==> src/rtl/rr_arbiter_138.sv <==
// Eight-way round-robin arbiter with an active-low one-hot grant, per-grant hold limit
// and a mandatory release cycle between grants.
module rr_arbiter_138 #(
  parameter int MAX_HOLD = 16
) (
  input  logic       clk,
  input  logic       reset,
  input  logic       en,
  input  logic [7:0] req,
  input  logic       done,
  output logic [7:0] grant_n,
  output logic [2:0] grant_idx,
  output logic       busy,
  output logic       timeout
);

  typedef enum logic [1:0] {
    IDLE    = 2'd0,
    GRANT   = 2'd1,
    RELEASE = 2'd2
  } state_t;

  localparam logic [7:0] MAX_HOLD_W = 8'(MAX_HOLD);

  state_t     state_reg;
  logic [2:0] ptr_reg;
  logic [7:0] hold_reg;

  logic [7:0] rot;
  logic [2:0] offset;
  logic [2:0] pick_idx;
  logic [7:0] hold_inc;
  logic       hold_hit;
  logic       grant_exit;

  // rot[i] is the request that sits i places above the search pointer.
  genvar gi;
  generate
    for (gi = 0; gi < 8; gi++) begin : g_rot
      assign rot[gi] = req[3'(ptr_reg + 3'(gi))];
    end
  endgenerate

  always_comb begin
    offset = 3'd0;
    for (int i = 7; i >= 0; i--) begin
      if (rot[i]) offset = 3'(i);
    end
  end

  assign pick_idx   = ptr_reg + offset;
  assign hold_inc   = (hold_reg == 8'hFF) ? hold_reg : hold_reg + 8'd1;
  assign hold_hit   = (hold_inc >= MAX_HOLD_W);
  assign grant_exit = done | ~req[grant_idx] | ~en | hold_hit;

  always_ff @(posedge clk) begin
    if (reset) begin
      state_reg <= IDLE;
      grant_n   <= 8'hFF;
      grant_idx <= 3'd0;
      busy      <= 1'b0;
      timeout   <= 1'b0;
      ptr_reg   <= 3'd0;
      hold_reg  <= 8'd0;
    end else begin
      case (state_reg)
        IDLE: begin
          timeout <= 1'b0;
          if (en && (req != 8'd0)) begin
            state_reg <= GRANT;
            grant_n   <= ~(8'd1 << pick_idx);
            grant_idx <= pick_idx;
            busy      <= 1'b1;
            hold_reg  <= 8'd0;
          end
        end
        GRANT: begin
          hold_reg <= hold_inc;
          if (grant_exit) begin
            state_reg <= RELEASE;
            grant_n   <= 8'hFF;
            busy      <= 1'b0;
            // A done pulse in the limit cycle counts as a clean release.
            timeout   <= hold_hit & ~done;
            ptr_reg   <= grant_idx + 3'd1;
          end
        end
        RELEASE: begin
          state_reg <= IDLE;
          timeout   <= 1'b0;
        end
        default: begin
          state_reg <= IDLE;
          grant_n   <= 8'hFF;
          busy      <= 1'b0;
          timeout   <= 1'b0;
        end
      endcase
    end
  end

endmodule

==> config.mk <==
export PLATFORM = ihp-sg13g2
export DESIGN_NAME = rr_arbiter_138
export DESIGN_NICKNAME = d
export VERILOG_FILES = /design/src/rtl/rr_arbiter_138.sv
export SDC_FILE = /design/constraint.sdc
export NUM_CORES = 1
export LEC_CHECK = 0
export ABC_AREA = 1
export BUFFER_PORTS_ARGS = -buffer_cell sg13g2_buf_4
export CORE_ASPECT_RATIO = 0.9
export CORE_MARGIN = 20
export CORE_UTILIZATION = 40
export CTS_BUF_LIST = sg13g2_buf_8 sg13g2_buf_16
export CTS_CLUSTER_SIZE = 4
export DETAILED_ROUTE_END_ITERATION = 16
export SLEW_MARGIN = 20
export SYNTH_ARGS = -nofsm -noshare
export SYNTH_HDL_FRONTEND = slang
export SYNTH_SLANG_ARGS = --single-unit
==> constraint.sdc <==
create_clock -name clk -period 2.2 [get_ports clk]
set_input_delay 0.22 -clock clk [delete_from_list [all_inputs] [get_ports clk]]
set_output_delay 0.22 -clock clk [all_outputs]
set_load 0.05 [all_outputs]
# Word-level counts from Yosys, hierarchy flattened
# Index checks and enable logic that the tools add are counted.
[word_totals]
reg_bits = 26
latchBits = 0
ramBits = 0
rom_bits = 0
output_inout_bits = 13
elab_cells = 91
mem_count = 0
[op_classes]
n_addsub = 10
mul = 0
div = 0
n_lt_le_gt_ge = 10
eq_ne = 5
n_shift = 1
muxes = 38
bitwise = 10
reduce_logical = 10
[ops]
columns = ["op", "count"]
rows = [
  ["$lt A3 B4 Y1 const B", 9],
  ["$mux W8", 4],
  ["$bmux W1 S3", 9],
  ["$mux W3", 8],
  ["$pmux W8 S3", 1],
  ["$pmux W8 S2", 1],
  ["$add A3 B3 Y3 const B", 4],
  ["$mux W1", 11],
  ["$add A8 B1 Y8 const B", 1],
  ["$eq A8 B8 Y1 const B", 1],
  ["$ge A8 B5 Y1 const B", 1],
  ["$not A8 Y8", 1],
  ["$reduce_and A2 Y1", 4],
  ["$reduce_bool A8 Y1", 1],
  ["$shl A1 B3 Y8 const A", 1],
  ["$add A3 B1 Y3 const B", 2],
  ["$add A3 B2 Y3 const B", 2],
  ["$not A1 Y1", 5],
  ["$mux W2", 2],
  ["$ne A2 B2 Y1 const B", 2],
  ["$pmux W2 S2", 1],
  ["$add A3 B3 Y3", 1],
  ["$or A1 B1 Y1", 3],
  ["$pmux W1 S3", 1],
  ["other kinds (8)", 8],
]

# Longest topological paths before layout
# Gate-level depths: netlist of run 1.
[logic_depth]
depth_word = 16
ltp_mapped = 21
ltp_nobuf = 20

# Least setup slack after synthesis of run 1
# OpenSTA, ideal clock, no wires.
[synth_timing]
kind = "flip-flop to flip-flop"
from = "register ptr_reg[1]"
to = "register grant_n[2]"
setup_ns = 0.120
t_arrival_ns = 1.504
setup_slack_ns = 0.576
path_stages_with_launch = 16
path_buffers = 1
cell_sequence = "dfrbpq_1 -> buf_16 -> xnor2_1 -> nand2_1 -> and2_1 -> a21oi_2 -> and2_1 -> nand2_2 -> xnor2_1 -> nand3_1 -> nand2_2 -> nand2_2 -> nand2_2 -> nand2_1 -> nand2_1 -> nand2_1"
[synth_between]
elab_chain_cells = 16
[synth_lines]
columns = ["item", "line_no", "source"]
rows = [
  ["from (decl)", "26", "logic [2:0] ptr_reg;"],
  ["from (signal assigned)", "85", "ptr_reg <= grant_idx + 3'd1;"],
  ["$add A3 B3 Y3", "40", "assign rot[gi] = req[3'(ptr_reg + 3'(gi))];"],
  ["$bmux W1 S3", "40", ""],
  ["$mux W1 (not written as such)", "40", ""],
  ["$mux W3 (8 in a row)", "47", "if (rot[i]) offset = 3'(i);"],
  ["$add A3 B3 Y3 *", "51", "assign pick_idx = ptr_reg + offset;"],
  ["$shl A1 B3 Y8 *", "71", "grant_n <= ~(8'd1 << pick_idx);"],
  ["$not A8 Y8 *", "71", ""],
  ["$mux W8 *", "69", "if (en && (req != 8'd0)) begin"],
  ["$pmux W8 S3 *", "66", "case (state_reg)"],
  ["to (signal assigned)", "71", ""],
  ["to (decl)", "11", "output logic [7:0] grant_n,"],
]
# Every way passes the cells marked *; elsewhere a longest branch is shown, timed or not. The select of a mux whose other input is x is not followed.
# A chain may end at the register's enable or synchronous reset.

# Worst setup path in the final report of run 1
[layout_timing]
from = "register ptr_reg[0]"
to = "register grant_n[7]"
# Same word-level chain as after synthesis.

==> results of run 1 <==
==> metrics by stage <==
step / std cells / hold WS, ns / TNS (ns) / setup WS, ns
floorplan: 328 / 0.275 / 0 / 0.576
global placement: 356 / 0.291 / 0 / 0.279
detailed placement: 356 / 0.297 / 0 / 0.226
CTS: 363 / 0.214 / 0 / 0.213
global route: 364 / 0.215 / -0.0185 / -0.0108
finish: 364 / 0.216 / 0 / 0.253
==> kinds of logic (layout without fill, tap and decap cells) <==
kind of cell	after synthesis	count (layout)	synth area share
other	1	26	0.00196
DFF	26	26	0.344
xor gates and xnor gates	13	13	0.0510
AOI/OAI and AO/OA	51	51	0.131
and+or+nand+nor	171	171	0.377
buffers and inverters	41	77	0.0937
==> final cells by class <==
cell class                      instances  area, sq um
Fill cell                             549         4470
Inverter                               36          210
Clock inverter                          2         10.9
Sequential cell                        26         1270
Tie cell                               26          189
Multi-Input combinational cell        235         2070
Clock buffer                            5          118
Timing Repair Buffer                   34          423
==> how the worst max path moves through the flow <==
| stage | slack (ns) | endpoint | cells past startpoint |
|---|---|---|---|
| 2_1_floorplan | 0.58 | grant_n[2]$_SDFFE_PP1P_ | 15 |
| 3_3_place_gp | 0.28 | grant_n[1]$_SDFFE_PP1P_ | 17 |
| 6_report | 0.25 | grant_n[7]$_SDFFE_PP1P_ | 19 |
| 5_1_grt | -0.01 | grant_n[6]$_SDFFE_PP1P_ | 19 |
| 3_5_place_dp | 0.23 | grant_n[6]$_SDFFE_PP1P_ | 19 |
| 4_1_cts | 0.21 | grant_n[6]$_SDFFE_PP1P_ | 19 |
==> cells in the mapped netlist <==
master and number:
a221oi_1 1, xnor2_1 11, buf_16 2, nand3_1 27, dfrbpq_1 26, nor4_1 3, inv_1 34, nand2_2 12
a22oi_1 1, buf_1 1, a21oi_1 26, xor2_1 2, buf_8 1, nor2_2 4, nand2b_1 6, or4_1 1
nand2_1 86, inv_2 1, o21ai_1 19, tiehi 1, nor2_1 25, a21o_1 3, inv_8 1, and3_1 1
buf_4 1, and2_1 5, a21oi_2 1, nand4_1 1
==> what timing repair did <==
action / CTS / global route
resized for setup: 0 / 1
setup buffers: 0 / 1
endpoints found under the setup margin: 0 / 8
==> power breakdown <==
group / internal (mW) / switching [mW]
Sequential: 0.681 / 0.0290
Combinational: 0.179 / 0.303
Clock: 0.171 / 0.119
Total: 1.03 / 0.451
==> metal layers <==
layer	track usage	wire length, um	vias up
Metal4	0	64	0
Metal3	0.0915	3170	19
Metal5	0	0	-
Metal1	-	-	1085
Metal2	0.118	3360	824
==> worst max-delay path, cell delays in order, from the launching register on <==
cell and delay, ns:
dfrbpq_1 0.29, inv_2 0.12, buf_1 0.11, nand2_1 0.06, nand2_1 0.08, nand2_1 0.06, nand3_1 0.08, nand2_1 0.06
inv_1 0.04, nand2_1 0.04, nand2_1 0.05, nand2_1 0.04, nand2_1 0.07, a21oi_1 0.12, nand2_1 0.16, xor2_1 0.17
nor2_1 0.13, nand2_1 0.08, nand2_1 0.04, nand2_1 0.04
==> impl_results.md, run 1 <==
* Final Slew Violations at 0
* Num CTS Buffers at 5
* WL/cell at 18.1 um
* Gr ovfl total at 0
* Post-CTS Hold Buffers at 0
* Core Rows at 23
* Static leakage at 295 nW
* Via-per-instance ratio at 5.30
* Vias in the first global route at 2048
* H-tree Lvls at 2
* GPL Wtd Cong at 0.485
* Die area at 18500 sq um
* Max_cap viols at 0
* Reg2Reg Setup Slack at 0.25 ns
* First-pass GRT wire length at 11.3 mm
* Yosys warning count at 1
* PortBufs at 24
* Commonest non-fill, non-tap cell in the layout: nand2_1
* Drt total wl at 6.60 mm
* Post-synth top area cell: dfrbpq_1
* Overall power at 1.48 mW
* Taps Inserted at 0
* Std-Cell Core Area at 8760 sq um
* Largest net degree at the start of global routing at 9
* Synth Instances at 303
* Chip height at 131 um
* Status: complete, no violations
* Post-Synthesis Cell Area at 3700 sq um
* Clk root buf: buf_8
* Critical path class: register to register
* Final period utilization at 0.885
* Placed Instance Area at 4160 sq um
* Drt pass-1 iters at 4
* Pwr dens at 345 nW/um^2
* Overall routing resource usage at 0.0518
* Seq/Total Area, Yosys at 0.344
* IO Count at 25
* Vias after detailed routing at 1928
* Layout area overhead at 16.1%
* Worst EP arrival at 1.98 ns
* TritonCTS clock tree: done
* Synth cell types at 28
* Final Setup Violations at 0
* Initial Util at 0.422
* Startpoint Class: register
* HP Class: primary input to register
* Post-route cell area at 4290 sq um
* CP required at 2.23 ns
* Worst-path clk slew at 0.03 ns
* Most frequent cells in the layout: nand2_1, inv_1, nand3_1
* Post-route minimum period at 1.95 ns
* Yosys top cell area share at 0.344
* HP Start: reset
* Synth area leaders: dfrbpq_1, nand2_1, nand3_1
* Max Fclk at 514 MHz
* Skew final at 0.00200 ns
* WHS Endpoint: hold_reg[2]$_SDFFE_PP0P_
* Worst Setup SP: ptr_reg[0]$_SDFFE_PP0P_
* Final Hold Fails at 0
* Antenna violations before repair at 0
* Syn avg cell area at 12.2 sq um
* Ant. Diodes at 0
* Hold path cells at 2
* Worst vdd ir at 4.38 mV
* DRT iter0 DRCs at 95
* Crit. End Element: register
* Worst R2R Start: ptr_reg[0]$_SDFFE_PP0P_
* Least-Margin Pin Slew at 0.256 ns
* Clock Sinks at 26
* Nets at 376
* Crit-path max FO at 7
* DRC Markers at 0
* Clk buf depth at 2
* ANT nets after route at 0
* Share of post-route cells with drive strength above 1 at 0.135
* Worst skew pair latency at 0.14 ns
* Reg2Reg Depth at 19
* Max transition margin at 0.898
* R2r endpoint: grant_n[7]$_SDFFE_PP1P_
* Die width at 141 um
* Synthesis-stage register bit count at 26
* Final core utilization at 0.490
* Dpl hpwl at 5.48 mm
* Max-fanout violation count at 0
(Power assumes the default switching activity.)
==> run 2: changes to the inputs <==
--- a/config.mk
+++ b/config.mk
@@ -7,12 +7,15 @@
 export LEC_CHECK = 0
 export ABC_AREA = 1
 export BUFFER_PORTS_ARGS = -buffer_cell sg13g2_buf_4
+export CELL_PAD_IN_SITES_DETAIL_PLACEMENT = 0
+export CELL_PAD_IN_SITES_GLOBAL_PLACEMENT = 1
 export CORE_ASPECT_RATIO = 0.9
 export CORE_MARGIN = 20
 export CORE_UTILIZATION = 40
 export CTS_BUF_LIST = sg13g2_buf_8 sg13g2_buf_16
 export CTS_CLUSTER_SIZE = 4
 export DETAILED_ROUTE_END_ITERATION = 16
+export PLACE_DENSITY_LB_ADDON = 0.1
 export SLEW_MARGIN = 20
 export SYNTH_ARGS = -nofsm -noshare
 export SYNTH_HDL_FRONTEND = slang
==> impl_results.md, run 2 (synthesis gave the netlist of run 1 again) <==
* Post-route cell area at 4300 sq um (was 4290 sq um)
* DRT iter0 DRCs at 103 (was 95)
* Chip height at 131 um (unchanged)
* HP Class: primary input to register (unchanged)
* Antenna violations before repair at 0 (unchanged)
* Crit. End Element: register (unchanged)
* PortBufs at 24 (unchanged)
* Die width at 141 um (unchanged)
* Std-Cell Core Area at 8760 sq um (unchanged)
* GPL Wtd Cong at 0.473 (was 0.485)
* Flop pwr share at 0.480 (was 0.479)
* Max_cap viols at 0 (unchanged)
* Final Setup Violations at 0 (unchanged)
* Drt pass-1 iters at 4 (unchanged)
* Num CTS Buffers at 5 (unchanged)
* Clk buf depth at 2 (unchanged)
* Worst vdd ir at 3.36 mV (was 4.38 mV)
* Fill cell count at 557 (was 549)
* Worst-path clk slew at 0.03 ns (about the same)
* Clock Sinks at 26 (unchanged)
* TritonCTS clock tree: done (unchanged)
* Dpl hpwl at 5.76 mm (was 5.48 mm)
* Die area at 18500 sq um (unchanged)
* H-tree Lvls at 2 (unchanged)
* Static leakage at 294 nW (was 295 nW)
* Post-CTS Hold Buffers at 0 (unchanged)
* CP max stage delay at 0.22 ns (was 0.29 ns)
* Crit path cell chain: buf_2, buf_1, nand2_1, nand2_1, nand2_1, nand3_1, nand2_1, nor2_1, nand2_1, nand2_2, nand2_2, xnor2_1, nand3_1, buf_2, nand2_2, nand2_2, nand2_2, nand2_1, nand2_1, nand2_1 (was inv_2, buf_1, nand2_1, nand2_1, nand2_1, nand3_1, nand2_1, inv_1, nand2_1, nand2_1, nand2_1, nand2_1, a21oi_1, nand2_1, xor2_1, nor2_1, nand2_1, nand2_1, nand2_1)
* Internal Power at 1.03 mW (about the same)
* Vias after detailed routing at 1905 (was 1928)
* Initial Util at 0.422 (unchanged)
* Gates resized, CTS repair at 0 (unchanged)
* Reg2Reg Depth at 20 (was 19)
* Worst R2R Start: ptr_reg[0]$_SDFFE_PP0P_ (unchanged)
* Largest net degree at the start of global routing at 9 (unchanged)
* Switching power at 0.449 mW (was 0.451 mW)
* Worst Setup SP: ptr_reg[0]$_SDFFE_PP0P_ (unchanged)
* Core Rows at 23 (unchanged)
* Setup crit end: grant_n[2]$_SDFFE_PP1P_ (was grant_n[7]$_SDFFE_PP1P_)
* Pre-CTS WS at 0.259 ns (was 0.226 ns)
* Unrepaired setup endpoints after global routing: false
* ANT nets after route at 0 (unchanged)
* Max-fanout violation count at 0 (unchanged)
* Crit-path max FO at 8 (was 7)
* Net Sw Frac at 0.304 (about the same)
* IO Count at 25 (unchanged)
* Max transition margin at 0.909 (was 0.898)
* Final Slew Violations at 0 (unchanged)
* Status: complete, no violations (unchanged)
* Vias in the first global route at 2031 (was 2048)
* Ant. Diodes at 0 (unchanged)
* CP most frequent cell: nand2_1 (unchanged)
* Min Hold Slack at 0.234 ns (was 0.216 ns)
* Share of post-route cells with drive strength above 1 at 0.137 (was 0.135)
* CP max-delay cell: dfrbpq_1 (unchanged)
* Drt total wl at 6.85 mm (was 6.60 mm)
* Post-route minimum period at 1.95 ns (about the same)
* Least-Margin Pin Slew at 0.228 ns (was 0.256 ns)
* Commonest non-fill, non-tap cell in the layout: nand2_1 (unchanged)
* Placed Instance Area at 4160 sq um (about the same)
* Final period utilization at 0.887 (was 0.885)
* Clock network fraction of total power at 0.193 (was 0.195)
* Worst EP arrival at 1.97 ns (was 1.98 ns)
* CP required at 2.22 ns (was 2.23 ns)
* Via-per-instance ratio at 5.23 (was 5.30)
* Skew final at 0.00240 ns (was 0.00200 ns)
* Critical path class: register to register (unchanged)
* Startpoint Class: register (unchanged)
* Taps Inserted at 0 (unchanged)
* DRC Markers at 0 (unchanged)
* Nets at 376 (unchanged)
* Reg2Reg Setup Slack at 0.25 ns (about the same)
* Layout area overhead at 16.2% (was 16.1%)
* WL/cell at 18.8 um (was 18.1 um)
* Final Hold Fails at 0 (unchanged)
* Final WS setup at 0.248 ns (was 0.253 ns)
* Worst skew pair latency at 0.14 ns (about the same)
* Combinational power share at 0.327 (was 0.325)
* Setup TNS at 0 ns (unchanged)
* Pwr dens at 344 nW/um^2 (was 345 nW/um^2)
* Most frequent cells in the layout: nand2_1, inv_1, nand3_1 (unchanged)
* First-pass GRT wire length at 11.5 mm (was 11.3 mm)
* Gr ovfl total at 0 (unchanged)
* Clk root buf: buf_8 (unchanged)
* Overall routing resource usage at 0.0530 (was 0.0518)
* Max Fclk at 512 MHz (was 514 MHz)
* R2r endpoint: grant_n[2]$_SDFFE_PP1P_ (was grant_n[7]$_SDFFE_PP1P_)
[run 2: what timing repair did]
| item | CTS | global route |
|---|---|---|
| hold endpoints to repair | 0 | 0 |
| setup buffers | 0 | 1 |
| setup endpoints to repair | 0 | 1 |
[run 2: cell type report]
class | count | area, sq um | share of cell area
clock buffers | 5 | 118 | 0.0274
tie cells | 26 | 189 | 0.0439
repair buffers | 34 | 425 | 0.0988
inverters | 36 | 210 | 0.0490
clock inverters | 2 | 10.9 | 0.00253
multi-input cells | 235 | 2070 | 0.482
flip-flops and latches | 26 | 1270 | 0.296
[run 2: power groups by stage]
stage | Sequential [mW] | Clock (mW) | Combinational [mW]
final | 0.710 | 0.286 | 0.483
after global routing | 0.713 | 0.312 | 0.545
after CTS | 0.710 | 0.294 | 0.488
after detailed placement | 0.715 | 0 | 0.486
after global placement | 0.716 | 0 | 0.486
after floorplan | 0.757 | 0 | 0.329
[run 2: worst min path at each step]
stage,start,end,slack (ns),cells past startpoint
floorplan,hold_reg[1]$_SDFFE_PP0P_,hold_reg[1]$_SDFFE_PP0P_,0.27,2
global placement,hold_reg[1]$_SDFFE_PP0P_,hold_reg[1]$_SDFFE_PP0P_,0.29,2
detailed placement,hold_reg[1]$_SDFFE_PP0P_,hold_reg[1]$_SDFFE_PP0P_,0.29,2
CTS,reset,state_reg[1]$_SDFFE_PP0P_,0.23,2
global route,reset,state_reg[0]$_SDFFE_PP0P_,0.24,2
finish,reset,state_reg[1]$_SDFFE_PP0P_,0.23,2
[run 2: critical path: cells and delay by family, from the launching register on]
kind | cells | cell delay, ns
xor+xnor | 1 | 0.17
buf+inv | 3 | 0.41
flops | 1 | 0.22
simple gates | 16 | 1.03
[run 2: metal layers]
layer	wire length, um	up-vias	track usage
Metal1	-	1087	-
Metal3	3260	2	0.0921
Metal2	3580	816	0.123
Metal4	14	0	0
Metal5	0	-	0
[run 2: per-stage QoR]
stage / cells / utilization / power [mW]
floorplan: 328 / - / 1.09
global placement: 356 / 0.475 / 1.20
detailed placement: 356 / 0.475 / 1.20
CTS: 363 / 0.489 / 1.49
global route: 364 / 0.490 / 1.57
finish: 364 / 0.490 / 1.48
==> run 3: changes to the inputs <==
--- a/config.mk
+++ b/config.mk
@@ -15,7 +15,7 @@
 export CTS_BUF_LIST = sg13g2_buf_8 sg13g2_buf_16
 export CTS_CLUSTER_SIZE = 4
 export DETAILED_ROUTE_END_ITERATION = 16
-export PLACE_DENSITY_LB_ADDON = 0.1
+export PLACE_DENSITY = 0.84
 export SLEW_MARGIN = 20
 export SYNTH_ARGS = -nofsm -noshare
 export SYNTH_HDL_FRONTEND = slang
==> impl_results.md, run 3 (synthesis gave the netlist of run 1 again) <==
* Max_cap viols at 0 (unchanged)
* Final Setup Violations at 0 (unchanged)
* Hold path cells at 2 (unchanged)
* Setup TNS at 0 ns (unchanged)
* HP Class: primary input to register (unchanged)
* Die area at 18500 sq um (unchanged)
* Most frequent cells in the layout: nand2_1, inv_1, nand3_1 (unchanged)
* Core Rows at 23 (unchanged)
* Post-CTS Hold Buffers at 0 (unchanged)
* Post-route minimum period at 1.99 ns (was 1.95 ns)
* Skew final at 0.00320 ns (was 0.00240 ns)
* Commonest non-fill, non-tap cell in the layout: nand2_1 (unchanged)
* WHS Endpoint: hold_reg[2]$_SDFFE_PP0P_ (was state_reg[1]$_SDFFE_PP0P_)
* CP required at 2.22 ns (about the same)
* Std-Cell Core Area at 8760 sq um (unchanged)
* Vias after detailed routing at 1934 (was 1905)
* TritonCTS clock tree: done (unchanged)
* Ant. Diodes at 0 (unchanged)
* Final period utilization at 0.903 (was 0.887)
* Crit. End Element: register (unchanged)
* Worst vdd ir at 2.51 mV (was 3.36 mV)
* Max Fclk at 503 MHz (was 512 MHz)
* Placed Instance Area at 4150 sq um (was 4160 sq um)
* Final Hold Fails at 0 (unchanged)
* Multi-input logic area at 2070 sq um (unchanged)
* Critical path class: register to register (unchanged)
* Overall routing resource usage at 0.0516 (was 0.0530)
* Drt total wl at 6.57 mm (was 6.85 mm)
* Die width at 141 um (unchanged)
* Share of post-route cells with drive strength above 1 at 0.132 (was 0.137)
* Post-route cell area at 4290 sq um (was 4300 sq um)
* Largest net degree at the start of global routing at 9 (unchanged)
* R2r endpoint: grant_n[3]$_SDFFE_PP1P_ (was grant_n[2]$_SDFFE_PP1P_)
* PortBufs at 24 (unchanged)
* Reg2Reg Depth at 18 (was 20)
* Vias in the first global route at 2009 (was 2031)
* Taps Inserted at 0 (unchanged)
* Startpoint Class: register (unchanged)
* Static leakage at 296 nW (was 294 nW)
* Layout area overhead at 16.1% (was 16.2%)
* IO Count at 25 (unchanged)
* Crit-path max FO at 6 (was 8)
* Gr ovfl total at 0 (unchanged)
* Reg2Reg Setup Slack at 0.21 ns (was 0.25 ns)
* CP max-delay cell: xnor2_1 (was dfrbpq_1)
* Num CTS Buffers at 5 (unchanged)
* ANT nets after route at 0 (unchanged)
* Status: complete, no violations (unchanged)
* Metal4 Wirelength at 63 um (was 14 um)
* HP Start: reset (unchanged)
* Metal2 WL at 3.75 mm (was 3.58 mm)
* Max-fanout violation count at 0 (unchanged)
* Fill cell count at 553 (was 557)
* Gates resized, CTS repair at 0 (unchanged)
* WL/cell at 18.0 um (was 18.8 um)
* Worst-path clk slew at 0.03 ns (about the same)
* Metal3 WL post-DR at 2.75 mm (was 3.26 mm)
* DRT iter0 DRCs at 93 (was 103)
* Nets at 376 (unchanged)
* Antenna violations before repair at 0 (unchanged)
* CP most frequent cell: nand2_2 (was nand2_1)
* GPL Wtd Cong at 0.472 (was 0.473)
* Unrepaired setup endpoints after global routing: false (unchanged)
* Drt pass-1 iters at 4 (unchanged)
* Worst skew pair latency at 0.14 ns (about the same)
* First-pass GRT wire length at 11.2 mm (was 11.5 mm)
* Final Slew Violations at 0 (unchanged)
* Clk root buf: buf_8 (unchanged)
* Worst EP arrival at 2.01 ns (was 1.97 ns)
* Worst R2R Start: ptr_reg[0]$_SDFFE_PP0P_ (unchanged)
* Initial Util at 0.422 (unchanged)
* Pwr dens at 343 nW/um^2 (was 344 nW/um^2)
* Chip height at 131 um (unchanged)
* H-tree Lvls at 2 (unchanged)
* Clock Sinks at 26 (unchanged)
* CP max stage delay at 0.22 ns (about the same)
* Dpl hpwl at 5.51 mm (was 5.76 mm)
* Via-per-instance ratio at 5.31 (was 5.23)
* Post-CTS setup buffer count at 0 (unchanged)
* DRC Markers at 0 (unchanged)
* Max transition margin at 0.872 (was 0.909)
* Clk buf depth at 2 (unchanged)
* Least-Margin Pin Slew at 0.320 ns (was 0.228 ns)
* FF+latch area at 1270 sq um (unchanged)
* Crit path cell chain: buf_1, xnor2_1, buf_1, nand2_2, nand2_2, nand2_2, and2_1, nor2_2, nand2_2, nand2_2, xnor2_1, nand3_1, nand2_2, nand2_2, nand2_2, nand2_1, nand2_1, nand2_1 (was buf_2, buf_1, nand2_1, nand2_1, nand2_1, nand3_1, nand2_1, nor2_1, nand2_1, nand2_2, nand2_2, xnor2_1, nand3_1, buf_2, nand2_2, nand2_2, nand2_2, nand2_1, nand2_1, nand2_1)
## run 3: how the worst max path moves through the flow
stage,depth (start not counted),slack [ns],end,start
after detailed placement,17,0.23,grant_n[0]$_SDFFE_PP1P_,ptr_reg[0]$_SDFFE_PP0P_
final,18,0.21,grant_n[3]$_SDFFE_PP1P_,ptr_reg[0]$_SDFFE_PP0P_
after CTS,15,0.21,grant_n[0]$_SDFFE_PP1P_,ptr_reg[0]$_SDFFE_PP0P_
after floorplan,15,0.58,grant_n[2]$_SDFFE_PP1P_,ptr_reg[1]$_SDFFE_PP0P_
after global routing,18,0.004,grant_n[1]$_SDFFE_PP1P_,ptr_reg[0]$_SDFFE_PP0P_
after global placement,17,0.27,grant_n[0]$_SDFFE_PP1P_,ptr_reg[0]$_SDFFE_PP0P_
## run 3: layer usage
| layer | GRT usage | vias up | share of wire |
|---|---|---|---|
| Metal1 | - | 1085 | - |
| Metal2 | 0.131 | 833 | 0.57 |
| Metal5 | 0 | - | 0 |
| Metal4 | 0 | 0 | 0.0096 |
| Metal3 | 0.0811 | 16 | 0.42 |
## run 3: final cells by class
cell class,count,area share
Clock buffer,5,0.0275
Inverter,36,0.0490
Timing Repair Buffer,34,0.0981
Multi-Input combinational cell,235,0.482
Sequential cell,26,0.297
Clock inverter,2,0.00254
Tie cell,26,0.0440
## run 3: through the flow
step / hold WS, ns / instances / power (mW) / setup WS (ns) / util
after floorplan: 0.275 / 328 / 1.09 / 0.576 / -
after global placement: 0.292 / 355 / 1.19 / 0.274 / 0.473
after detailed placement: 0.309 / 355 / 1.19 / 0.233 / 0.473
after CTS: 0.212 / 362 / 1.48 / 0.215 / 0.488
after global routing: 0.217 / 364 / 1.56 / 0.00417 / 0.490
final: 0.219 / 364 / 1.47 / 0.213 / 0.490
## run 3: where the power goes
part	switching, mW	internal, mW
logic	0.305	0.178
clock network	0.113	0.171
registers	0.0249	0.682
total	0.443	1.03
## run 3: critical path: cells and delay by family, from the launching register on
family,cells,cell delay (ns)
xor+xnor,2,0.40
buf+inv,2,0.31
simple gates,14,0.95
flops,1,0.21
